<file path="src/rtl/conv_sequencer.sv">
// Sequencer computing the 1-D linear convolution z = x * y from two read-only sample memories.
// Define CONV_SEQ_SATURATE_EN to clamp each output word to all-ones on overflow instead of wrapping.
module conv_sequencer #(
  parameter int DATAWIDTH = 32,
  parameter int ADDRWIDTH = 6
) (
  input  logic                 clk,
  input  logic                 rst_a,
  input  logic                 en_s,
  input  logic                 start,
  input  logic [4:0]           size_x,
  input  logic [4:0]           size_y,
  output logic [ADDRWIDTH-1:0] addr_x,
  output logic [ADDRWIDTH-1:0] addr_y,
  input  logic [DATAWIDTH-1:0] data_x,
  input  logic [DATAWIDTH-1:0] data_y,
  output logic                 wr_z,
  output logic [ADDRWIDTH-1:0] addr_z,
  output logic [DATAWIDTH-1:0] data_z,
  output logic                 busy,
  output logic                 done
);

  // state | meaning
  // IDLE  | waiting for start
  // SETUP | compute term range for output k, clear accumulator
  // FETCH | x/y addresses presented to the memories
  // ACC   | read data valid, accumulate one product
  // WRITE | z[k] strobed out
  // DONE  | one-cycle completion pulse
  localparam logic [2:0] S_IDLE  = 3'd0;
  localparam logic [2:0] S_SETUP = 3'd1;
  localparam logic [2:0] S_FETCH = 3'd2;
  localparam logic [2:0] S_ACC   = 3'd3;
  localparam logic [2:0] S_WRITE = 3'd4;
  localparam logic [2:0] S_DONE  = 3'd5;

  localparam logic [ADDRWIDTH-1:0] ONE = ADDRWIDTH'(1);
  localparam logic [ADDRWIDTH-1:0] TWO = ADDRWIDTH'(2);

  logic [2:0]           state_q, state_d;
  logic [4:0]           sx_q, sx_d, sy_q, sy_d;
  logic [ADDRWIDTH-1:0] k_q, k_d, i_q, i_d, i_end_q, i_end_d;
  logic [ADDRWIDTH-1:0] addr_x_q, addr_x_d, addr_y_q, addr_y_d, addr_z_q, addr_z_d;
  logic [DATAWIDTH-1:0] acc_q, acc_d, data_z_q, data_z_d;
  logic [DATAWIDTH-1:0] acc_next;

  logic [ADDRWIDTH-1:0] sx_w, sy_w, k_plus1, i_start, i_last, n_last;

  assign sx_w    = ADDRWIDTH'(sx_q);
  assign sy_w    = ADDRWIDTH'(sy_q);
  assign k_plus1 = k_q + ONE;
  assign i_start = (k_plus1 > sy_w) ? (k_plus1 - sy_w) : '0;
  assign i_last  = (k_q < (sx_w - ONE)) ? k_q : (sx_w - ONE);
  assign n_last  = sx_w + sy_w - TWO;

`ifdef CONV_SEQ_SATURATE_EN
  logic [2*DATAWIDTH-1:0] prod_full;
  logic [DATAWIDTH:0]     sum;

  // Once clamped, acc stays all-ones: any further nonzero product overflows again.
  always_comb begin
    prod_full = (2*DATAWIDTH)'(data_x) * (2*DATAWIDTH)'(data_y);
    sum       = {1'b0, acc_q} + {1'b0, prod_full[DATAWIDTH-1:0]};
    acc_next  = sum[DATAWIDTH-1:0];
    if ((|prod_full[2*DATAWIDTH-1:DATAWIDTH]) || sum[DATAWIDTH]) acc_next = '1;
  end
`else
  logic [DATAWIDTH-1:0] prod;

  always_comb begin
    prod     = data_x * data_y;
    acc_next = acc_q + prod;
  end
`endif

  always_comb begin
    state_d  = state_q;
    sx_d     = sx_q;
    sy_d     = sy_q;
    k_d      = k_q;
    i_d      = i_q;
    i_end_d  = i_end_q;
    acc_d    = acc_q;
    addr_x_d = addr_x_q;
    addr_y_d = addr_y_q;
    addr_z_d = addr_z_q;
    data_z_d = data_z_q;
    if (en_s) begin
      case (state_q)
        S_IDLE: if (start) begin
          sx_d    = size_x;
          sy_d    = size_y;
          k_d     = '0;
          state_d = (size_x == 5'd0 || size_y == 5'd0) ? S_DONE : S_SETUP;
        end
        S_SETUP: begin
          i_d      = i_start;
          i_end_d  = i_last;
          acc_d    = '0;
          addr_x_d = i_start;
          addr_y_d = k_q - i_start;
          state_d  = S_FETCH;
        end
        S_FETCH: state_d = S_ACC;
        S_ACC: begin
          acc_d = acc_next;
          if (i_q == i_end_q) begin
            addr_z_d = k_q;
            data_z_d = acc_next;
            state_d  = S_WRITE;
          end else begin
            i_d      = i_q + ONE;
            addr_x_d = i_q + ONE;
            addr_y_d = k_q - (i_q + ONE);
            state_d  = S_FETCH;
          end
        end
        S_WRITE: begin
          if (k_q == n_last) state_d = S_DONE;
          else begin
            k_d     = k_plus1;
            state_d = S_SETUP;
          end
        end
        S_DONE:  state_d = S_IDLE;
        default: state_d = S_IDLE;
      endcase
    end
  end

  always_ff @(posedge clk or negedge rst_a) begin
    if (!rst_a) begin
      state_q  <= S_IDLE;
      sx_q     <= '0;
      sy_q     <= '0;
      k_q      <= '0;
      i_q      <= '0;
      i_end_q  <= '0;
      acc_q    <= '0;
      addr_x_q <= '0;
      addr_y_q <= '0;
      addr_z_q <= '0;
      data_z_q <= '0;
    end else begin
      state_q  <= state_d;
      sx_q     <= sx_d;
      sy_q     <= sy_d;
      k_q      <= k_d;
      i_q      <= i_d;
      i_end_q  <= i_end_d;
      acc_q    <= acc_d;
      addr_x_q <= addr_x_d;
      addr_y_q <= addr_y_d;
      addr_z_q <= addr_z_d;
      data_z_q <= data_z_d;
    end
  end

  assign addr_x = addr_x_q;
  assign addr_y = addr_y_q;
  assign addr_z = addr_z_q;
  assign data_z = data_z_q;
  assign wr_z   = en_s && (state_q == S_WRITE);
  assign done   = en_s && (state_q == S_DONE);
  assign busy   = (state_q == S_SETUP) || (state_q == S_FETCH) ||
                  (state_q == S_ACC)   || (state_q == S_WRITE);

endmodule

</file>
<file path="config.mk">
export PLATFORM = ihp-sg13g2
export DESIGN_NAME = conv_sequencer
export DESIGN_NICKNAME = d
export VERILOG_FILES = /design/src/rtl/conv_sequencer.sv
export SDC_FILE = /design/constraint.sdc
export NUM_CORES = 1
export LEC_CHECK = 0
export BUFFER_PORTS_ARGS = -buffer_cell sg13g2_buf_2
export CAP_MARGIN = 25
export CORE_UTILIZATION = 45
export CTS_CLUSTER_SIZE = 8
export DETAILED_ROUTE_END_ITERATION = 10
export HOLD_SLACK_MARGIN = 0.12
export PLACE_DENSITY = 0.68
export SYNTH_ARGS = -nofsm -noshare
export SYNTH_HDL_FRONTEND = slang
export SYNTH_SLANG_ARGS = --single-unit
</file>
<file path="constraint.sdc">
create_clock -name clk -period 12.5 [get_ports clk]
set_clock_uncertainty 0.1 [all_clocks]
set_input_delay 2.5 -clock clk [delete_from_list [all_inputs] [get_ports clk]]
set_output_delay 2.5 -clock clk [all_outputs]
set_load 0.005 [all_outputs]
</file>
* Word-level counts from Yosys, hierarchy flattened *
Index checks and enable logic that the tools add are counted.

word-level totals
  bits in registers = 107
  bits of input ports = 78
  word-level logic and storage cells = 65

operators by class
  muxes and demuxes = 15
  reductions and logical operators = 18
  order comparisons = 2
  multipliers = 1
  equality and inequality tests = 10
  add/subtract/negate cells = 9

operator list
  kind                                              count
  one-hot mux 32 bit (2 select lines)               1
  2-to-1 mux 6 bit                                  6
  one-hot mux 6 bit (2 select lines)                3
  adder 32 bit                                      1
  multiplier 32 x 32 -> 32 bit                      1
  one-hot mux 3 bit (5 select lines)                1
  adder 6 x 1 -> 6 bit, second input constant       2
  == test 6 bit                                     2
  2-to-1 mux 3 bit                                  4
  subtractor 6 bit                                  2
  logical NOT 5 bit                                 2
  AND reduction 3 bit                               3
  adder 5 x 5 -> 6 bit                              1
  == test 3 x 2 -> 1 bit, second input constant     2
  == test 3 bit, second input constant              2
  > comparator 6 x 5 -> 1 bit                       1
  less-than comparator 6 bit                        1
  inequality test 2 bit, second input constant      3
  AND reduction 2 bit                               3
  subtractor 5 x 1 -> 6 bit, second input constant  1
  subtractor 6 x 2 -> 6 bit, second input constant  1
  subtractor 6 x 5 -> 6 bit                         1
  logical OR 1 bit                                  4
  AND reduction 4 bit                               1
  other kinds (4)                                   6

* Longest topological paths before layout *
Gate-level depths: netlist of the first run.

  depth in word-level cells = 5
  depth in mapped cells = 34
  gate-level depth less buffers = 26

* Least setup slack after synthesis of the first run *
No wires, ideal clock.

  path type = in2reg
  from = input port data_y[3]
  to = register data_z_q[31] (netlist: data_z[31])
  arrival time = 5973 ps
  stages = 32
  setup slack = 6300 ps
  required time = 12272 ps
  cells stage by stage = buf_4 nand2_1 xnor2_1 mux2_1 buf_1 mux2_1 nor4_1 xnor2_1 or2_1 buf_1 or3_1 a21o_1 buf_1 xor2_1 xnor2_1 inv_1 a21o_1 buf_1 nand2b_1 nand4_1 a21o_1 a22oi_1 a21oi_1 buf_4 a221oi_1 o21ai_1 a22oi_1 o21ai_1 a21oi_2 o21ai_1 xor2_1 o21ai_1

on the way
  cells in the longest elaborated chain, start to end = 2

ends and longest elaborated chain
  element                       RTL line  RTL
  start, declared               16        input logic [DATAWIDTH-1:0] data_y,
  multiplier 32 x 32 -> 32 bit  72        prod = data_x * data_y;
  adder 32 bit                  73        acc_next = acc_q + prod;
  end signal, assigned          156       data_z_q <= data_z_d;
  end, declared                 45        logic [DATAWIDTH-1:0] acc_q, acc_d, data_z_q, data_z_d;

No other way between the ends.
A chain may end at the register's enable or synchronous reset.

* Worst setup path in the final report of the first run *
  from = input port data_x[4]
  to = register data_z_q[31] (netlist: data_z[31])

on the way
  cells in the longest elaborated chain, start to end = 2

ends and longest elaborated chain
  element                       RTL line  RTL
  start, declared               15        input logic [DATAWIDTH-1:0] data_x,
  multiplier 32 x 32 -> 32 bit  72
  adder 32 bit                  73

No other way between the ends.

==> results.cfg, run 1 <==
[floorplanning]
num_rows = 89
core-area_sq_um = 114000
nWellTaps = 0
dieWidth_um = 373
die-area_sq_um = 139000
ios = 131
die_y_um = 373
initial_core_util_pct = 45.3

[synthesis]
yosys.area.top_type = xnor2_1
ys_top_cells_by_area = xnor2_1 22%, nand2_1 12%, dfrbpq_1 10%, o21ai_1 8.3%, xor2_1 7.1%
dominantRegCellSynth = dfrbpq_1
syn_area_sq_um = 51500
synth_top_area_share_pct = 22.1
synth_cell_types = 38
synthCells = 4552
synthTopCellsByCount = 869 x nand2_1, 782 x xnor2_1, 471 x o21ai_1, 268 x buf_1, 267 x nor2_1
ys_seq_area_share_pct = 10.2
yosys_warnings = 1
synth_nets = 4630
syn_area_per_cell_sq_um = 11.3
yosysMostFrequentCell = nand2_1
postSynthRegisterBits = 107

[clocking]
cts_hold_buffers = 0
cts-htree-levels = 4
path_clk_slew_ns = 0.03
cts_root_buf = buf_16
clk_path_buf_depth = 2
cts_buffers = 17
clkSinkCount = 107
cts_tree = done
cts_resized = 0
clock_latency_ns = 0.22
cts_setup_buffers = 0

[timing]
fin_crit_ns = 7.60
worstMarginPinSlew_ns = 0.478
rsz0062_at_grt = false
finalHoldViolations = 0
timing.setup.tns_ns = 0
hold_slack_ns = 0.180
max_slew_margin_pct = 80.9
maxSlewViolCount = 0
fin_crit_sh_pct = 60.8
drv_fanout = 1
setup_viol = 0
fmax_mhz = 132
fin_ws_ns = 4.90

[setup_path]
startpoint_type = input pin
required_ns = 12.49
crit_path_end_kind = flop
crit_path_max_incr_delay_ns = 0.25
cp.depth = 33
r2r.worst_path.cells = 24
cpMaxStageDelayCell = nor4_2
critPathMaxFanout = 8
worstSetupPathType = in2reg
critPathArrivalTime_ns = 7.59
cp_num_buf_inv = 7
crit_family = XOR/XNOR gates

[detailed_routing]
viasPerCell = 6.23
drt-metal2-wl_um = 57000
route.detailed.drc = 0
vias = 28200
drt_iter0_drc = 1436
wl_metal3_um = 47800
drtPass1Iterations = 5
routed.top_layer = Metal4
drt.antenna.violating_nets = 0
routedWlPerCell_um = 24.1
wl_um = 109000
metal4RoutedLength_um = 4120

[run]
cap_violations = 0

[global_route]
grt_max_degree = 17
grt_pass1_vias = 26900
grt_first_pass_wirelength_um = 170000
antenna_found_initial = 0
grt_usage_pct = 9.88
overflow = 0

[cells_and_area]
drive_gt1_share_pct = 3.69
nets = 4600
diodes = 0
fill_cells = 7433
area_growth_pct = -2.23
finalNonFillerCells = 4525

[min_path]
min_path_cells = 2
hp-class = reg2reg

[placement]
port_buffers = 130
place_hpwl_um = 92600
numPlacedInstances = 4503
pre_cts_ws_ns = 4.67
place_congestion = 0.481

[outcome]
status = complete, but fails checks
violations = max-fanout violations
## flip-flops by register name, summed over array words and instances (netlist names)
register and cells:
acc_q 32, addr_x 6, addr_y 6, addr_z 6, data_z 32, i_end_q 6, k_q 6, state_q 3
sx_q 5, sy_q 5
## cell usage in the layout, fill, tap and decap left out, types with 86 or more instances in the layout
cell type,instances
nand2_1,869
xnor2_1,782
o21ai_1,471
nor2_1,267
a21oi_1,262
buf_1,262
xor2_1,250
and2_1,139
buf_2,130
or2_1,116
dfrbpq_1,107
a21o_1,103
inv_1,100
nand2b_1,92
a22oi_1,86
## cell families (layout without fill, tap and decap cells)
kind of cell / count (synthesis) / count (layout) / synth area share (%)
simple gates: 1875 / 1875 / 30.1
xor+xnor: 1032 / 1032 / 29.1
compound gates: 954 / 954 / 18.2
buf+inv: 536 / 509 / 10.8
flops: 107 / 107 / 10.2
mux: 48 / 48 / 1.69
## worst reg2reg max path, delay by kind of cell, from the launching register on
family          cells  stage delay (ns)
simple gates        5             0.77
buf+inv             1             0.09
compound gates     11             1.82
xor+xnor            7             1.27
flops               1             0.26
## routing by layer
| layer | global-route usage (%) | vias to the layer above |
|---|---|---|
| Metal2 | 23.8 | 12800 |
| Metal4 | 0.277 | 0 |
| Metal1 | - | 14800 |
| Metal5 | 0 | - |
| Metal3 | 16.1 | 613 |
## final timing paths
| path | from | slack (ns) | end |
|---|---|---|---|
| hold reg to reg | data_z[3] | 0.18 | data_z[3] |
| setup / recovery | data_x[4] | 4.90 | data_z[31] |
| min in group asynchronous | rst_a | 2.44 | i_end_q[3] |
| max in group asynchronous | rst_a | 8.62 | data_z[21] |
| hold / removal | data_z[3] | 0.18 | data_z[3] |
| setup reg to reg | acc_q[16] | 8.08 | data_z[31] |
## area by class of cell
class	instances	area [sq um]	area share (%)
repair buffers	392	3080	6.12
clock buffers	17	771	1.53
flip-flops and latches	107	5240	10.4
inverters	95	517	1.03
clock inverters	5	27.2	0.0541
multi-input cells	3909	40700	80.8
## stage by stage
step                instance area [sq um]  util [%]
finish                              50300      44.3
global route                        50300      44.3
CTS                                 50300      44.3
detailed placement                  49500      43.6
global placement                    49500      43.6
floorplan                           51500         -
Power of run 1 is left out: the tool's default activity adds up to more than one toggle a clock period on the data nets, which glitch-free logic cannot reach.
==> inputs of run 2 (changes only) <==
- ABC_AREA: unset -> 1
- PLACE_DENSITY: 0.68 -> 0.71
- clock period: 12.5 -> 6.5 ns (I/O delays scaled with it)
==> results.cfg, run 2 <==
[setup_path]
cpMaxStageDelayCell = buf_1
critPathArrivalTime_ns = 5.58
cpMostUsedCell = xor2_1
crit_path_end_kind = flop
crit_path_max_incr_delay_ns = 0.22
worstSetupPathType = in2reg
required_ns = 6.50
critPathMaxFanout = 8
startpoint_type = input pin

[timing]
fmax_mhz = 179
drv_fanout = 1
setup_viol = 0
timing.setup.tns_ns = 0
worstMarginPinSlew_ns = 0.712
fin_crit_sh_pct = 85.8
maxSlewViolCount = 0
fin_ws_ns = 0.921
finalHoldViolations = 0
rsz0062_at_grt = false
hold_slack_ns = 0.192
max_slew_margin_pct = 71.6
fin_crit_ns = 5.58

[clocking]
cts-htree-levels = 4
cts_buffers = 17
cts_resized = 0
path_clk_slew_ns = 0.02
clk_path_buf_depth = 2
cts_root_buf = buf_16
cts_hold_buffers = 0
clock_latency_ns = 0.22
cts_setup_buffers = 0
clkSinkCount = 107
cts_tree = done

[placement]
pre_cts_ws_ns = 0.724
place_congestion = 0.473
place_hpwl_um = 79400
port_buffers = 130

[synthesis]
dominantRegCellSynth = dfrbpq_1
postSynthRegisterBits = 107
yosysMostFrequentCell = nand2_1
synth_cell_types = 32
syn_area_sq_um = 45200
synth_top_area_share_pct = 15.9
synthTopCellsByCount = 992 x nand2_1, 489 x xnor2_1, 468 x inv_1, 390 x xor2_1, 317 x nor2_1
syn_area_per_cell_sq_um = 10.7
yosys.area.top_type = nand2_1
synthCells = 4240
yosys_warnings = 1
ys_top_cells_by_area = nand2_1 16%, xnor2_1 16%, xor2_1 13%, dfrbpq_1 12%, a21oi_1 5.9%
ys_seq_area_share_pct = 11.6
synth_nets = 4318

[detailed_routing]
vias = 24500
drt_iter0_drc = 1109
route.detailed.drc = 0
metal4RoutedLength_um = 2860
routedWlPerCell_um = 20.8
drt.antenna.violating_nets = 0
drt-metal2-wl_um = 49100
drtPass1Iterations = 5
viasPerCell = 5.63
wl_metal3_um = 38300
wl_um = 90200

[cells_and_area]
final_cell_mix = 992 x nand2_1, 489 x xnor2_1, 473 x inv_1
diodes = 0
area_growth_pct = 1.03
final_common_cell = nand2_1
drive_gt1_share_pct = 6.65
nets = 4422

[floorplanning]
dieWidth_um = 352
die_y_um = 352
nWellTaps = 0
initial_core_util_pct = 45.5
num_rows = 83
die-area_sq_um = 124000
ios = 131
core-area_sq_um = 99200

[global_route]
overflow = 0
grt_usage_pct = 9.37
grt_pass1_vias = 23700
grt_first_pass_wirelength_um = 144000
grt_max_degree = 17
antenna_found_initial = 0

[outcome]
status = complete, but fails checks
violations = max-fanout violations

[run]
cap_violations = 0

[min_path]
hp-class = reg2reg
## run 2: worst paths after layout
kind                       startpoint          to  slack, ns  cells after the start
setup / recovery            data_x[4]   acc_q[29]       0.92                     33
min in group asynchronous       rst_a  data_z[22]       1.40                      2
hold reg to reg            data_z[31]  data_z[31]       0.19                      2
hold / removal             data_z[31]  data_z[31]       0.19                      2
setup reg to reg             acc_q[7]  data_z[28]       2.45                     38
max in group asynchronous       rst_a  data_z[16]       4.11                      5
## run 2: routing by layer
metal / part of all wire [%] / up-vias / global-route usage (%)
Metal3: 42 / 450 / 14.9
Metal2: 54 / 10700 / 23.3
Metal1: - / 13300 / -
Metal5: 0 / - / 0
Metal4: 3.2 / 0 / 0.0615
## run 2: cell type report
class,instances,area (sq um)
multi-input combinational,3464,34800
fill,6517,53600
timing repair buffer,278,2260
clock inverter,5,27.2
clock buffer,17,771
sequential,107,5240
inverter,476,2610
## run 2: metrics by stage
stage                     instances  util (%)  instance area [sq um]
after floorplan                4240         -                  45200
after global placement         4325      45.2                  44900
after detailed placement       4325      45.2                  44900
after CTS                      4347      46.0                  45700
after global routing           4347      46.0                  45700
final                          4347      46.0                  45700
## run 2: cells by family (layout without fill, tap and decap cells)
kind of cell | count (synthesis) | after routing | share of synthesized area, %
xor+xnor | 879 | 879 | 28.2
buf+inv | 669 | 776 | 11.5
mux | 25 | 25 | 1.00
flops | 107 | 107 | 11.6
simple gates | 1972 | 1972 | 35.1
compound gates | 588 | 588 | 12.6
## run 2: critical path, delay by kind of cell
family | cells | cell delay (ns)
xor+xnor | 14 | 2.21
simple gates | 12 | 1.04
buf+inv | 6 | 0.90
compound gates | 1 | 0.10
Power of run 2 is left out for the same reason.
